==> src/rtl/shift_pkg.sv <==
// shift_pkg: op codes, op type and op helpers shared by the shift pipeline
package shift_pkg;
  typedef logic [2:0] op_t;
  localparam op_t OP_SLL = 3'b000;
  localparam op_t OP_SRL = 3'b001;
  localparam op_t OP_SRA = 3'b010;
  localparam op_t OP_ROL = 3'b011;
  localparam op_t OP_ROR = 3'b100;
  function automatic logic is_legal_op(op_t op);
    return op <= OP_ROR;
  endfunction
  // Ops that run through the left-shift core in bit-reversed form
  function automatic logic is_rev_op(op_t op);
    return op == OP_SRL || op == OP_SRA || op == OP_ROR;
  endfunction
endpackage

==> src/rtl/shift_stage.sv <==
// shift_stage: one left-shift level (2^K) with its pipeline register and valid/ready
// Ports: in_* from the previous level (valid, ready, data, amt, op, tag, err, sign),
// out_* registered toward the next level; out_ready is the next level's in_ready.
module shift_stage
  import shift_pkg::*;
#(
  parameter int WIDTH = 32,
  parameter int TAG_W = 4,
  parameter int K = 0
) (
  input  logic                     clk,
  input  logic                     rst_n,
  input  logic                     in_valid,
  output logic                     in_ready,
  input  logic [WIDTH-1:0]         in_data,
  input  logic [$clog2(WIDTH)-1:0] in_amt,
  input  op_t                      in_op,
  input  logic [TAG_W-1:0]         in_tag,
  input  logic                     in_err,
  input  logic                     in_sign,
  output logic                     out_valid,
  input  logic                     out_ready,
  output logic [WIDTH-1:0]         out_data,
  output logic [$clog2(WIDTH)-1:0] out_amt,
  output op_t                      out_op,
  output logic [TAG_W-1:0]         out_tag,
  output logic                     out_err,
  output logic                     out_sign
);
  localparam int SHW = $clog2(WIDTH);
  localparam int S = 1 << K;
  localparam bit LAST = (K == SHW - 1);
  logic [S-1:0] fill;
  logic [WIDTH-1:0] shifted, rev, res;
  // Rotates wrap the top bits; SRA (already reversed) fills with the latched sign
  always_comb begin
    fill = (in_op == OP_ROL || in_op == OP_ROR) ? in_data[WIDTH-1 -: S]
                                                : {S{in_op == OP_SRA && in_sign}};
    shifted = in_amt[K] ? {in_data[WIDTH-1-S:0], fill} : in_data;
    for (int i = 0; i < WIDTH; i++) rev[i] = shifted[WIDTH-1-i];
    // The last level undoes the input reversal so the output port stays registered
    res = (LAST && is_rev_op(in_op)) ? rev : shifted;
  end
  assign in_ready = !out_valid || out_ready;
  always_ff @(posedge clk or negedge rst_n) begin
    if (!rst_n) begin
      out_valid <= 1'b0;
      out_data  <= '0;
      out_amt   <= '0;
      out_op    <= OP_SLL;
      out_tag   <= '0;
      out_err   <= 1'b0;
      out_sign  <= 1'b0;
    end else if (in_ready) begin
      out_valid <= in_valid;
      if (in_valid) begin
        out_data <= res;
        out_amt  <= in_amt;
        out_op   <= in_op;
        out_tag  <= in_tag;
        out_err  <= in_err;
        out_sign <= in_sign;
      end
    end
  end
endmodule

==> src/rtl/shift_pipe.sv <==
// shift_pipe: pipelined barrel shifter (SLL/SRL/SRA/ROL/ROR), one shift level per stage
// Ports: in_valid/in_ready/in_data/in_amt/in_op/in_tag accept an operation;
// out_valid/out_ready/out_data/out_tag/out_err deliver results in acceptance order.
module shift_pipe
  import shift_pkg::*;
#(
  parameter int WIDTH = 32,
  parameter int TAG_W = 4
) (
  input  logic                     clk,
  input  logic                     rst_n,
  input  logic                     in_valid,
  output logic                     in_ready,
  input  logic [WIDTH-1:0]         in_data,
  input  logic [$clog2(WIDTH)-1:0] in_amt,
  input  op_t                      in_op,
  input  logic [TAG_W-1:0]         in_tag,
  output logic                     out_valid,
  input  logic                     out_ready,
  output logic [WIDTH-1:0]         out_data,
  output logic [TAG_W-1:0]         out_tag,
  output logic                     out_err
);
  localparam int SHW = $clog2(WIDTH);
  logic             valid [SHW+1];
  logic             rdy   [SHW+1];
  logic [WIDTH-1:0] data  [SHW+1];
  logic [SHW-1:0]   amt   [SHW+1];
  op_t              op    [SHW+1];
  logic [TAG_W-1:0] tag   [SHW+1];
  logic             err   [SHW+1];
  logic             sign  [SHW+1];
  logic [WIDTH-1:0] rev_in;
  logic             unused_tail;
  always_comb begin
    for (int i = 0; i < WIDTH; i++) rev_in[i] = in_data[WIDTH-1-i];
  end
  // Illegal ops pass through unshifted by forcing a zero amount
  assign valid[0] = in_valid;
  assign data[0]  = is_rev_op(in_op) ? rev_in : in_data;
  assign amt[0]   = is_legal_op(in_op) ? in_amt : '0;
  assign op[0]    = in_op;
  assign tag[0]   = in_tag;
  assign err[0]   = !is_legal_op(in_op);
  assign sign[0]  = in_data[WIDTH-1];
  assign rdy[SHW] = out_ready;
  assign in_ready = rdy[0];
  genvar k;
  generate
    for (k = 0; k < SHW; k++) begin : g_stage
      shift_stage #(.WIDTH(WIDTH), .TAG_W(TAG_W), .K(k)) u_stage (
        .clk(clk),
        .rst_n(rst_n),
        .in_valid(valid[k]),
        .in_ready(rdy[k]),
        .in_data(data[k]),
        .in_amt(amt[k]),
        .in_op(op[k]),
        .in_tag(tag[k]),
        .in_err(err[k]),
        .in_sign(sign[k]),
        .out_valid(valid[k+1]),
        .out_ready(rdy[k+1]),
        .out_data(data[k+1]),
        .out_amt(amt[k+1]),
        .out_op(op[k+1]),
        .out_tag(tag[k+1]),
        .out_err(err[k+1]),
        .out_sign(sign[k+1])
      );
    end
  endgenerate
  assign out_valid   = valid[SHW];
  assign out_data    = data[SHW];
  assign out_tag     = tag[SHW];
  assign out_err     = err[SHW];
  assign unused_tail = ^{amt[SHW], op[SHW], sign[SHW]};
endmodule

==> config.mk <==
export PLATFORM = ihp-sg13g2
export DESIGN_NAME = shift_pipe
export DESIGN_NICKNAME = d
export VERILOG_FILES = /design/src/rtl/shift_pkg.sv /design/src/rtl/shift_stage.sv /design/src/rtl/shift_pipe.sv
export SDC_FILE = /design/constraint.sdc
export NUM_CORES = 1
export LEC_CHECK = 0
export ABC_AREA = 0
export CORE_MARGIN = 35
export CORE_UTILIZATION = 38
export CTS_CLUSTER_DIAMETER = 40
export DETAILED_ROUTE_END_ITERATION = 16
export DONT_BUFFER_PORTS = 1
export PLACE_DENSITY = 0.57
export SLEW_MARGIN = 20
export SYNTH_ARGS = -nofsm -noshare
export SYNTH_HDL_FRONTEND = slang
export SYNTH_HIERARCHICAL = 1
export SYNTH_SLANG_ARGS = --single-unit
==> constraint.sdc <==
create_clock -name clk -period 1.4 [get_ports clk]
set_clock_uncertainty 0.05 [all_clocks]
set_input_delay 0.21 -clock clk [delete_from_list [all_inputs] [get_ports clk]]
set_output_delay 0.21 -clock clk [all_outputs]
set_load 0.02 [all_outputs]
==> ihp-sg13g2_excerpts/config.mk <==
# From ihp-sg13g2/config.mk (excerpt)
# The design's config.mk overrides what is set with ?=.
export DONT_USE_CELLS += \
sg13g2_lgcp_1 \
sg13g2_sighold \
sg13g2_slgcp_1 \
sg13g2_dfrbp_2
export CORE_MARGIN ?= 17.5
export PLACE_DENSITY ?= 0.65
export MIN_ROUTING_LAYER    ?= Metal2
export MAX_ROUTING_LAYER    ?= Metal5
==> ihp-sg13g2_excerpts/tech.lef <==
# From ihp-sg13g2/lef/sg13g2_tech.lef (excerpt)
LAYER Metal1
  TYPE ROUTING ;
  DIRECTION HORIZONTAL ;
  PITCH 0.42 ;
  WIDTH 0.16 ;
END Metal1
LAYER Metal2
  TYPE ROUTING ;
  DIRECTION VERTICAL ;
  PITCH 0.48 ;
  WIDTH 0.20 ;
END Metal2
LAYER Metal3
  TYPE ROUTING ;
  DIRECTION HORIZONTAL ;
  PITCH 0.42 ;
  WIDTH 0.20 ;
END Metal3
LAYER Metal4
  TYPE ROUTING ;
  DIRECTION VERTICAL ;
  PITCH 0.48 ;
  WIDTH 0.20 ;
END Metal4
LAYER Metal5
  TYPE ROUTING ;
  DIRECTION HORIZONTAL ;
  PITCH 0.42 ;
  WIDTH 0.20 ;
END Metal5
# From ihp-sg13g2/lef/sg13g2_stdcell.lef (excerpt)
SITE CoreSite
  CLASS CORE ;
  SIZE 0.48 BY 3.78 ;
END CoreSite
==> ihp-sg13g2_excerpts/setRC.tcl <==
# From ihp-sg13g2/setRC.tcl (excerpt)
# Resistance in kohm and capacitance in pF, per um of wire. Final timing uses extracted values instead.
set_layer_rc -layer Metal2 -resistance 2.53519E-03 -capacitance 1.69121E-04
set_layer_rc -layer Metal3 -resistance 1.54329E-03 -capacitance 1.82832E-04
set_layer_rc -layer Metal4 -resistance 6.31424E-04 -capacitance 1.66454E-04
set_layer_rc -layer Metal5 -resistance 6.84051E-04 -capacitance 8.57431E-05
set_wire_rc -signal -resistance 2.07259E-03 -capacitance 1.73072E-04
set_wire_rc -clock -resistance 2.48603E-03 -capacitance 1.44812E-04
==> ihp-sg13g2_excerpts/cells.lib <==
/* Excerpt of the cell library that the flow read, with its values unchanged. Cells: for some kinds
   of gate, the type with the most total area after synthesis of the first run. It also covers part
   of the worst setup path after synthesis of the first run. Some of that path's arcs have their
   delay table, with only the index points near the path's slews and loads. Where several tables fit
   an arc's edges, the slowest sets its delay; tables that set no delay on this path are left out.
   Other cells, attributes and tables are omitted. */
/* ihp-sg13g2/lib/sg13g2_stdcell_typ_1p20V_25C.lib */
library (sg13g2_stdcell_typ_1p20V_25C) {
  delay_model : table_lookup;
  capacitive_load_unit (1,pf);
  leakage_power_unit : "1pW";
  time_unit : "1ns";
  voltage_unit : "1V";
  input_threshold_pct_fall : 50;
  input_threshold_pct_rise : 50;
  nom_temperature : 25;
  nom_voltage : 1.2;
  output_threshold_pct_fall : 50;
  output_threshold_pct_rise : 50;
  slew_lower_threshold_pct_fall : 20;
  slew_lower_threshold_pct_rise : 20;
  slew_upper_threshold_pct_fall : 80;
  slew_upper_threshold_pct_rise : 80;
  operating_conditions (sg13g2_stdcell_typ_1p20V_25C) {
    process : 1;
    temperature : 25;
    voltage : 1.2;
  }
  lu_table_template (TIMING_DELAY_7x7ds1) {
    variable_1 : input_net_transition;
    variable_2 : total_output_net_capacitance;
  }
  cell (sg13g2_a21oi_1) {
    area : 9.072;
    cell_leakage_power : 114.477;
    pin (Y) {
      direction : "output";
      function : "!((A1*A2)+B1)";
    }
    pin (A1) {
      direction : "input";
      capacitance : 0.00301392;
    }
    pin (A2) {
      direction : "input";
      capacitance : 0.00304949;
    }
    pin (B1) {
      direction : "input";
      capacitance : 0.00287829;
    }
  }
  cell (sg13g2_buf_1) {
    area : 7.2576;
    pin (X) {
      direction : "output";
      function : "A";
      timing () {
        related_pin : "A";
        timing_sense : positive_unate;
        timing_type : combinational;
        cell_rise (TIMING_DELAY_7x7ds1) {
          index_1 ("0.0186, 0.0966");
          index_2 ("0.001, 0.0234, 0.039, 0.0648");
          values ( \
            "0.0497009, 0.115315, 0.158891, 0.230819", \
            "0.0829743, 0.149228, 0.192875, 0.26469" \
          );
        }
      }
    }
    pin (A) {
      direction : "input";
      capacitance : 0.00226339;
    }
  }
  cell (sg13g2_dfrbpq_1) {
    area : 48.9888;
    cell_leakage_power : 510.516;
    pin (Q) {
      direction : "output";
      function : "IQ";
      timing () {
        related_pin : "CLK";
        timing_sense : non_unate;
        timing_type : rising_edge;
        cell_rise (TIMING_DELAY_7x7ds1) {
          index_1 ("0.0186, 0.0966");
          index_2 ("0.001, 0.0234");
          values ( \
            "0.156312, 0.221556", \
            "0.193883, 0.259702" \
          );
        }
      }
    }
    pin (CLK) {
      direction : "input";
      capacitance : 0.00276968;
    }
    pin (D) {
      direction : "input";
      capacitance : 0.00141962;
    }
    pin (RESET_B) {
      direction : "input";
      capacitance : 0.00508666;
    }
    ff (IQ,IQN) {
      clear : "RESET_B'";
      clocked_on : "CLK";
      next_state : "D";
    }
  }
  cell (sg13g2_mux2_1) {
    area : 18.144;
    cell_leakage_power : 246.339;
    pin (X) {
      direction : "output";
      function : "(!S*A0)+(S*A1)";
    }
    pin (A0) {
      direction : "input";
      capacitance : 0.00278055;
    }
    pin (A1) {
      direction : "input";
      capacitance : 0.00288461;
    }
    pin (S) {
      direction : "input";
      capacitance : 0.00505031;
    }
  }
  cell (sg13g2_nand2_1) {
    area : 7.2576;
    cell_leakage_power : 81.2456;
    pin (Y) {
      direction : "output";
      function : "!(A*B)";
    }
    pin (A) {
      direction : "input";
      capacitance : 0.00288593;
    }
    pin (B) {
      direction : "input";
      capacitance : 0.00297812;
    }
  }
  cell (sg13g2_nand2_2) {
    area : 10.8864;
    pin (Y) {
      direction : "output";
      function : "!(A*B)";
      timing () {
        related_pin : "B";
        timing_sense : negative_unate;
        timing_type : combinational;
        cell_rise (TIMING_DELAY_7x7ds1) {
          index_1 ("0.0966, 0.174");
          index_2 ("0.001, 0.0468");
          values ( \
            "0.0487727, 0.133504", \
            "0.0611994, 0.168046" \
          );
        }
      }
    }
    pin (A) {
      direction : "input";
      capacitance : 0.00559162;
    }
    pin (B) {
      direction : "input";
      capacitance : 0.00571313;
    }
  }
  cell (sg13g2_nand2b_1) {
    area : 9.072;
    pin (Y) {
      direction : "output";
      function : "!(!A_N*B)";
      timing () {
        related_pin : "B";
        timing_sense : negative_unate;
        timing_type : combinational;
        cell_fall (TIMING_DELAY_7x7ds1) {
          index_1 ("0.0966, 0.174, 0.3294");
          index_2 ("0.001, 0.0234");
          values ( \
            "0.0611691, 0.167966", \
            "0.0754259, 0.198831", \
            "0.0940075, 0.24977" \
          );
        }
      }
    }
    pin (A_N) {
      direction : "input";
      capacitance : 0.00224218;
    }
    pin (B) {
      direction : "input";
      capacitance : 0.00302537;
    }
  }
  cell (sg13g2_o21ai_1) {
    area : 9.072;
    cell_leakage_power : 126.64;
    pin (Y) {
      direction : "output";
      function : "!((A1+A2)*B1)";
      timing () {
        related_pin : "B1";
        timing_sense : negative_unate;
        timing_type : combinational;
        when : "(!A1 * A2)";
        cell_rise (TIMING_DELAY_7x7ds1) {
          index_1 ("0.0186, 0.0966");
          index_2 ("0.001, 0.0234");
          values ( \
            "0.0262113, 0.103863", \
            "0.049992, 0.147256" \
          );
        }
      }
    }
    pin (A1) {
      direction : "input";
      capacitance : 0.00337155;
    }
    pin (A2) {
      direction : "input";
      capacitance : 0.0033406;
    }
    pin (B1) {
      direction : "input";
      capacitance : 0.00320963;
    }
  }
}
Cells and area after synthesis of the first run, for the excerpt's cell types
- cells by type (library cell ; count ; area of all instances (um^2)):
    dfrbpq_1 ; 235 ; 11512.4
    mux2_1 ; 95 ; 1723.7
    o21ai_1 ; 181 ; 1642.0
    a21oi_1 ; 127 ; 1152.1
    nand2_1 ; 129 ; 936.2
    nand2b_1 ; 14 ; 127.0
    buf_1 ; 17 ; 123.4
    nand2_2 ; 3 ; 32.7
    other types (20) ; 341 ; 4200.8
    all cells ; 1142 ; 21450.3

Worst setup path after synthesis of the first run, arc by arc
OpenSTA, ideal clock, no wires.
- path kind: reg2reg
- launch clock arrival: 0.0000 ns
- arcs (library cell ; pins ; edge in and out ; input transition (ns) ; fanout ; load capacitance (pF) ; arc delay (ns) ; output arrival (ns)):
    dfrbpq_1 ; CLK to Q ; rise to rise ; 0.0000 ; 2 ; 0.0231 ; 0.2117 ; 0.2117
    nand2b_1 ; B to Y ; rise to fall ; 0.1022 ; 1 ; 0.0026 ; 0.0698 ; 0.2815
    buf_2 ; A to X ; fall to fall ; 0.0388 ; 10 ; 0.0249 ; 0.1027 ; 0.3842
    buf_1 ; A to X ; fall to fall ; 0.0507 ; 10 ; 0.0249 ; 0.1253 ; 0.5095
    nand2b_2 ; A_N to Y ; fall to fall ; 0.0844 ; 4 ; 0.0104 ; 0.1378 ; 0.6473
    nand2b_2 ; A_N to Y ; fall to fall ; 0.0478 ; 4 ; 0.0130 ; 0.1259 ; 0.7732
    nand2b_2 ; A_N to Y ; fall to fall ; 0.0585 ; 4 ; 0.0130 ; 0.1311 ; 0.9043
    nand2b_2 ; A_N to Y ; fall to fall ; 0.0601 ; 4 ; 0.0309 ; 0.1724 ; 1.0768
    nand2_2 ; B to Y ; fall to rise ; 0.1083 ; 5 ; 0.0190 ; 0.0852 ; 1.1620
    buf_1 ; A to X ; rise to rise ; 0.0666 ; 10 ; 0.0310 ; 0.1573 ; 1.3193
    nand2_1 ; B to Y ; rise to fall ; 0.1343 ; 1 ; 0.0031 ; 0.0774 ; 1.3967
    o21ai_1 ; B1 to Y ; fall to rise ; 0.0439 ; 1 ; 0.0014 ; 0.0355 ; 1.4322
- arrival: 1.4322 ns
- required time: 1.2222 ns
- setup slack: -0.2100 ns

==> results.json, run 1 <==
{
  "root_buffer": "buf_8",
  "grt_overflow": 0,
  "drv_fanout": 0,
  "n_tap_cell": 0,
  "wl_um": 36100,
  "path_max_fanout": 2,
  "die_w_um": 300,
  "period_share_pct": 107,
  "coreArea_sq_mm": 0.0523,
  "final_cells": 1273,
  "place_hpwl_um": 26800,
  "drtIter0Drc": 369,
  "grt_usage_pct": 5.09,
  "metal3_usage_pct": 8.98,
  "routedWlPerCell_um": 28.4,
  "grt_pass1_wl_um": 54800,
  "cts_num_sinks": 216,
  "leakage_uw": 1.96,
  "setup_viol_count_final": 36,
  "die_h_um": 300,
  "layout.nets": 1289,
  "rsz0062_at_grt": "true",
  "fin_crit_ps": 1500,
  "stdcell_area_sq_mm": 0.0241,
  "num_vias": 8165,
  "required_ps": 1140,
  "setup_ws_ps": -104,
  "cellPowerDensity_mw_per_mm2": 1060,
  "dp.cells": 1171,
  "critPathCaptureType": "primary output",
  "cts-htree-levels": 3,
  "max_slew_margin_pct": 84.7,
  "vias_per_cell": 6.41,
  "hold_violations": 36,
  "ios": 87,
  "worstMarginPinSlew_ps": 384,
  "grtUsagemetal4_pct": 0.00941,
  "top_usage_layer": "Metal2",
  "max_freq_mhz": 665,
  "insertion_delay_ps": 310,
  "ys_warn_count": 8,
  "cts_made_buffers": 50,
  "ant_nets": 0,
  "grt_pass1_vias": 8090,
  "hp-class": "input pin to asynchronous set/reset pin",
  "critPathKind": "flip-flop to primary output",
  "drive_above_1_share_pct": 17.2,
  "drt_pass1_iterations": 5,
  "final_common_cell": "dfrbpq_1",
  "portBuffers": 0,
  "cts_buffer_depth": 3,
  "critical-path-slowest-cell": "dfrbpq_2",
  "cts_tree": "done",
  "start_kind": "flip-flop",
  "cap_viol_max_count": 0,
  "netlist_area_sq_mm": 0.0202,
  "diodes": 0,
  "grt_max_degree": 217,
  "placed_cell_area_sq_mm": 0.0204,
  "arrival_ps": 1240,
  "drv_slew": 0,
  "avgSynthCellArea_sq_um": 18.3,
  "synthCells": 1102,
  "utilization_pct": 46.2,
  "antenna_found_initial": 0,
  "outcome": "finished, violations left",
  "whs_ps": -13.8,
  "crit_top_cell": "nand2b_2",
  "synth_nets": 1150,
  "clk_pin_slew_ps": 20,
  "die-area_sq_mm": 0.0903,
  "final_cell_mix": "dfrbpq_1 (215), o21ai_1 (179), a21oi_1 (127)",
  "tns_ps": -1140,
  "ir_drop_mv": 19.5,
  "violations": "hold timing, setup timing",
  "cpPeakStageDelay_ps": 180,
  "num_rows": 60,
  "use_metal2_pct": 11.6,
  "drc": 0,
  "synthToLayoutAreaGrowth_pct": 19.7,
  "gp_congestion": 0.516,
  "start_util_pct": 38.6,
  "path_cells": "nand2b_1, nand2b_2, nand2b_2, nand2b_2, nand2b_2, buf_2, buf_8"
}
==> metrics by stage <==
stage	hold slack (ps)	worst slack [ps]	power (uW)
global placement	237	-33.0	16900
finish	-13.8	-104	25700
CTS	14.1	-163	25800
floorplan	221	-101	15700
detailed placement	240	-175	17000
global route	7.19	-239	26800
==> flip-flops by register name, indices dropped and copies added, names as in the netlist <==
signal,count
g_stage.u_stage/out_data,160
g_stage.u_stage/out_tag,20
g_stage.u_stage/out_op,12
g_stage.u_stage/out_amt,10
g_stage.u_stage/out_err,5
g_stage.u_stage/out_valid,5
g_stage.u_stage/out_sign,4
==> final timing paths <==
| kind | startpoint | end | slack [ps] | depth (start not counted) |
|---|---|---|---|---|
| max | g_stage[4].u_stage/out_valid | in_ready | -100 | 7 |
| min | rst_n | g_stage[4].u_stage/out_tag[2] | -10 | 0 |
| max reg2reg | g_stage[4].u_stage/out_valid | g_stage[0].u_stage/out_data[20] | -60 | 12 |
| min reg2reg | g_stage[1].u_stage/out_data[23] | g_stage[1].u_stage/out_data[23] | 240 | 2 |
| max in group asynchronous | rst_n | g_stage[1].u_stage/out_data[19] | 1150 | 0 |
| min in group clk | in_amt[1] | g_stage[0].u_stage/out_amt[1] | 50 | 2 |
==> repair_timing <==
item | 4_1_cts | 5_1_grt
setup buffers | 5 | 4
endpoints found under the setup margin | 11 | 64
endpoints found under the hold margin | 9 | 0
hold buffers | 9 | 0
pin swaps | 3 | 4
gates resized for setup | 46 | 30
==> area by class of cell <==
type	instances	area, sq um
inverter	3	21.8
multi-input combinational	793	8380
clock buffer	68	2760
sequential	216	10600
fill	2979	28100
clock inverter	16	120
timing repair buffer	177	2280
==> worst max-delay path, delay by kind of cell, from the launching register on <==
kind	cells	cell delay, ps
buf+inv	2	170
flops	1	180
simple gates	5	590
==> power by group <==
part | switching (uW) | internal, uW
registers | 1350 | 11100
clock network | 2380 | 6300
logic | 2250 | 2320
total | 5970 | 19700
==> layer usage <==
layer	wire length, um	part of all wire, %	vias up
Metal1	-	-	4366
Metal2	17500	49	3628
Metal3	17500	49	171
Metal4	1060	2.9	0
Metal5	0	0	-
(Power assumes the default switching activity.)
==> run 2: changes to the inputs <==
==> constraint.sdc (replaced) <==
create_clock -name clk -period 1.3 [get_ports clk]
set_clock_uncertainty 0.05 [all_clocks]
set_input_delay 0.195 -clock clk [delete_from_list [all_inputs] [get_ports clk]]
set_output_delay 0.195 -clock clk [all_outputs]
set_load 0.02 [all_outputs]
==> run 2 against run 1 <==
  * Register-to-register slack got worse by 50 ps
  * Setup slack got worse by 6.2 ps
  * Via count increased by 0.11%
  * Non-clock buffer count increased by 2
  * Die area unchanged
  * The flow still finishes with violations (hold timing, setup timing)
  * Largest power group unchanged
  * Critical path type is now flip-flop to flip-flop
==> results.json, run 2 (synthesized netlist as in run 1, its figures left out) <==
{
  "outcome": "finished, violations left",
  "violations": "hold timing, setup timing",
  "rr_startpoint": "g_stage[4].u_stage/out_valid",
  "die_h_um": 300,
  "grt_usage_pct": 5.20,
  "num_rows": 60,
  "max_slew_margin_pct": 84.9,
  "gp_congestion": 0.513,
  "drt_pass1_iterations": 5,
  "period_share_pct": 109,
  "worstMarginPinSlew_ps": 379,
  "rsz0062_at_grt": "true",
  "max_freq_mhz": 709,
  "final_cells": 1280,
  "drc": 0,
  "cts_made_buffers": 50,
  "drv_slew": 0,
  "drive_above_1_share_pct": 16.8,
  "placed_cell_area_sq_mm": 0.0207,
  "fillers": 2984,
  "reg2reg_depth": 11,
  "drtIter0Drc": 483,
  "ant_nets": 0,
  "swShare_pct": 23.1,
  "critPathCaptureType": "flip-flop",
  "diodes": 0,
  "r2r-end": "g_stage[1].u_stage/out_data[12]",
  "cellPowerDensity_mw_per_mm2": 1170,
  "cts_num_sinks": 216,
  "largest_register_ffs": 160,
  "place_hpwl_um": 27500,
  "n_tap_cell": 0,
  "p_switching_uw": 6570,
  "path_max_fanout": 8,
  "root_buffer": "buf_8",
  "r2r_slack_ps": -110,
  "grt_overflow": 0,
  "grt_max_degree": 217,
  "fin_total_pwr_uw": 28500,
  "final_common_cell": "dfrbpq_1",
  "cts_tree": "done",
  "start_kind": "flip-flop",
  "cap_viol_max_count": 0,
  "start_util_pct": 38.6,
  "ir_drop_mv": 24.4,
  "synthToLayoutAreaGrowth_pct": 20.2,
  "setup_viol_count_final": 85,
  "ios": 87,
  "hp-class": "input pin to asynchronous set/reset pin",
  "leakage_uw": 1.95,
  "reg_top3": "g_stage.u_stage/out_data: 160 flops, g_stage.u_stage/out_tag: 20 flops, g_stage.u_stage/out_op: 12 flops",
  "whs_ps": -33.7,
  "critPathKind": "flip-flop to flip-flop",
  "power_frac_comb_pct": 17.8,
  "grt_pass1_wl_um": 56300,
  "stdcell_area_sq_mm": 0.0243,
  "num_vias": 8174,
  "drv_fanout": 0,
  "fin_crit_ps": 1410,
  "final_cell_mix": "dfrbpq_1 (215), o21ai_1 (179), a21oi_1 (127)",
  "setup_ws_ps": -111,
  "hold_violations": 45,
  "p_int_uw": 21900,
  "dp.cells": 1173,
  "routedWlPerCell_um": 28.3,
  "layout.nets": 1291,
  "clk_pin_slew_ps": 20,
  "p_clk_share_pct": 34.9,
  "wl_um": 36200,
  "grt_pass1_vias": 8259,
  "coreArea_sq_mm": 0.0523,
  "cts-htree-levels": 3,
  "arrival_ps": 1550,
  "die-area_sq_mm": 0.0903,
  "insertion_delay_ps": 310,
  "cts_buffer_depth": 3,
  "die_w_um": 300,
  "required_ps": 1440,
  "power_frac_seq_pct": 47.3,
  "regMostFlops": "g_stage.u_stage/out_data",
  "antenna_found_initial": 0,
  "portBuffers": 0,
  "vias_per_cell": 6.39
}
==> run 2: worst max path at each step <==
stage                            startpoint                              end  slack, ps  depth (start not counted)
6_report       g_stage[4].u_stage/out_valid  g_stage[1].u_stage/out_data[12]       -110                         11
5_1_grt        g_stage[4].u_stage/out_valid                         in_ready       -220                          6
4_1_cts        g_stage[4].u_stage/out_valid                         in_ready       -150                          6
3_5_place_dp                      out_ready  g_stage[1].u_stage/out_data[23]       -180                         10
3_3_place_gp                      out_ready    g_stage[0].u_stage/out_tag[0]        -50                          8
2_1_floorplan                     out_ready     g_stage[0].u_stage/out_op[0]       -190                         10
==> run 2: layer usage <==
layer	vias up	GRT usage [%]	wire length [um]
Metal1	4363	-	-
Metal2	3647	11.7	17300
Metal4	0	0.221	1420
Metal3	164	9.07	17500
Metal5	-	0	0
==> run 2: layout make-up <==
cell class	count	area [sq um]	share of cell area, %
Clock buffer	72	2960	12.2
Clock inverter	17	132	0.546
Inverter	3	21.8	0.0897
Multi-Input combinational cell	793	8280	34.1
Sequential cell	216	10600	43.6
Timing Repair Buffer	179	2280	9.39
==> run 2: through the flow <==
stage	TNS [ps]	worst slack, ps	util [%]
2_1_floorplan	-7780	-186	-
3_3_place_gp	-2010	-51.9	39.7
3_5_place_dp	-3910	-183	39.7
4_1_cts	-3780	-154	46.1
5_1_grt	-12820	-224	46.4
6_report	-3740	-111	46.4
==> run 2: power groups by stage <==
stage	Combinational (uW)	Clock (uW)	Sequential, uW
6_report	5060	9940	13500
5_1_grt	5630	10300	13700
4_1_cts	4990	10000	13500
3_5_place_dp	4920	0	13600
3_3_place_gp	4840	0	13600
2_1_floorplan	4030	0	12900
==> run 2: timing repair <==
item / CTS / global route
hold endpoints to repair: 10 / 2
hold buffers: 10 / 2
setup buffers: 6 / 5
endpoints found under the setup margin: 58 / 135
gates resized for setup: 11 / 19
pin swaps: 1 / 3
==> run 2: critical path, cell delays in order (launching register included) <==
cell and delay [ps]:
dfrbpq_2 180, nand2b_1 70, nand2b_2 130, nand2b_2 130, nand2b_2 120, buf_1 90
buf_8 80, nand2_2 60, buf_8 110, buf_4 100, buf_8 80, o21ai_1 70
==> run 3: changes to the inputs <==
--- a/config.mk
+++ b/config.mk
@@ -11,7 +11,7 @@
 export CTS_CLUSTER_DIAMETER = 40
 export DETAILED_ROUTE_END_ITERATION = 16
 export DONT_BUFFER_PORTS = 1
-export PLACE_DENSITY = 0.57
+export PLACE_DENSITY = 0.54
 export SLEW_MARGIN = 20
 export SYNTH_ARGS = -nofsm -noshare
 export SYNTH_HDL_FRONTEND = slang
==> run 3 against run 2 <==
  * The run still ends with hold timing, setup timing unresolved
  * Non-clock buffer count rose by 3
  * Via count down 1.2%
  * Combinational power up 0.8%
  * Wire length is 1.1% lower
  * Clock-buffer cell count fell by 8
  * Flip-flop and latch count stayed put
  * Fmax shrank 4.2%
  * Die area is the same
  * Cell count stayed put
  * Clock power decreased by 10%
  * Critical endpoint is now in_ready
  * Largest power group unchanged
==> results.json, run 3 (synthesized netlist as in run 1, its figures left out) <==
{
  "antenna_found_initial": 0,
  "arrival_ps": 1230,
  "reg_top3": "g_stage.u_stage/out_data: 160 flops, g_stage.u_stage/out_tag: 20 flops, g_stage.u_stage/out_op: 12 flops",
  "regMostFlops": "g_stage.u_stage/out_data",
  "max_freq_mhz": 679,
  "fin_total_pwr_uw": 27500,
  "die_w_um": 300,
  "metal3_length_um": 17200,
  "hold_violations": 43,
  "drv_fanout": 0,
  "violations": "hold timing, setup timing",
  "drt_pass1_iterations": 5,
  "wl_metal4_um": 695,
  "synthToLayoutAreaGrowth_pct": 19.8,
  "rr_startpoint": "g_stage[4].u_stage/out_valid",
  "wl_metal2_um": 17900,
  "cts_made_buffers": 52,
  "ir_drop_mv": 13.8,
  "worstMarginPinSlew_ps": 397,
  "rsz0062_at_grt": "true",
  "vias_per_cell": 6.31,
  "diodes": 0,
  "grt_max_degree": 217,
  "fillers": 2970,
  "largest_register_ffs": 160,
  "ant_nets": 0,
  "root_buffer": "buf_8",
  "drc": 0,
  "die_h_um": 300,
  "utilization_pct": 46.3,
  "start_util_pct": 38.6,
  "num_vias": 8079,
  "grt_overflow": 0,
  "start_kind": "flip-flop",
  "grt_pass1_vias": 8213,
  "num_rows": 60,
  "multi_input_area_sq_mm": 0.00838,
  "post-place-ws_ps": -104,
  "regArea_sq_mm": 0.0106,
  "insertion_delay_ps": 310,
  "portBuffers": 0,
  "final_common_cell": "dfrbpq_1",
  "grt_usage_pct": 5.08,
  "fin_crit_ps": 1470,
  "critPathKind": "flip-flop to primary output",
  "hp-class": "input pin to asynchronous set/reset pin",
  "place_hpwl_um": 27000,
  "grt_pass1_wl_um": 54800,
  "wl_um": 35800,
  "die-area_sq_mm": 0.0903,
  "setup_viol_count_final": 46,
  "whs_ps": -40.7,
  "path_max_fanout": 2,
  "cap_viol_max_count": 0,
  "cts_buffer_depth": 3,
  "leakage_uw": 1.96,
  "final_cell_mix": "dfrbpq_1 (215), o21ai_1 (179), a21oi_1 (127)",
  "drtIter0Drc": 342,
  "cellPowerDensity_mw_per_mm2": 1140,
  "ios": 87,
  "cts_num_sinks": 216,
  "drv_slew": 0,
  "setup_ws_ps": -173,
  "critPathCaptureType": "primary output",
  "coreArea_sq_mm": 0.0523,
  "max_slew_margin_pct": 84.2,
  "clk_pin_slew_ps": 20,
  "outcome": "finished, violations left",
  "period_share_pct": 113,
  "routedWlPerCell_um": 28.0,
  "gp_congestion": 0.502,
  "cts_tree": "done",
  "required_ps": 1050,
  "setup.worst_path.start": "g_stage[4].u_stage/out_valid",
  "drive_above_1_share_pct": 18.1,
  "n_tap_cell": 0,
  "layout.nets": 1296,
  "cts-htree-levels": 3
}
==> run 3: cell type report <==
cell class                 count  area share, %
inverter                       3         0.0901
multi-input combinational    793           34.7
clock inverter                22          0.660
sequential                   216           43.8
clock buffer                  64           10.7
timing repair buffer         182           10.1
==> run 3: per-layer routing <==
layer / GRT usage [%] / share of wire, % / up-vias
Metal2: 11.6 / 50 / 3579
Metal3: 8.94 / 48 / 117
Metal4: 0.0518 / 1.9 / 0
Metal1: - / - / 4383
Metal5: 0 / 0 / -
==> run 3: path summary, 6_finish.rpt <==
kind | endpoint | slack [ps] | cells after the start
worst max-delay path | in_ready | -170 | 7
worst min-delay path | g_stage[4].u_stage/out_tag[2] | -40 | 0
worst max register to register | g_stage[0].u_stage/out_data[14] | -120 | 11
worst min register to register | g_stage[2].u_stage/out_data[18] | 240 | 2
max in group asynchronous | g_stage[2].u_stage/out_data[11] | 1040 | 0
min in group clk | g_stage[0].u_stage/out_amt[2] | 30 | 2
==> run 3: repair_timing <==
item                                    in CTS  in global routing
setup buffers                                4                  9
endpoints found under the setup margin      72                122
resized for setup                           63                  6
hold endpoints to repair                    11                  1
pin swaps                                    4                  3
hold buffers                                11                  1
==> run 3: through the flow <==
step | TNS (ps) | instance area (sq um) | cells
after floorplan | -7780 | 20300 | 1102
after global placement | -4220 | 20600 | 1170
after detailed placement | -4310 | 20600 | 1170
after CTS | -6100 | 24000 | 1270
after global routing | -14810 | 24200 | 1280
final | -3510 | 24200 | 1280
==> run 3: critical path, stage by stage (launching register included) <==
cell and delay (ps):
dfrbpq_2 180, nand2b_1 80, nand2b_2 130, nand2b_2 120, nand2b_2 120, nand2b_2 120
buf_2 90, buf_8 80
==> run 3: where the power goes <==
| part | internal, uW | switching, uW | total, uW |
|---|---|---|---|
| Combinational | 2660 | 2440 | 5100 |
| Clock | 6420 | 2520 | 8940 |
| Sequential | 12000 | 1460 | 13400 |
| Total | 21100 | 6420 | 27500 |
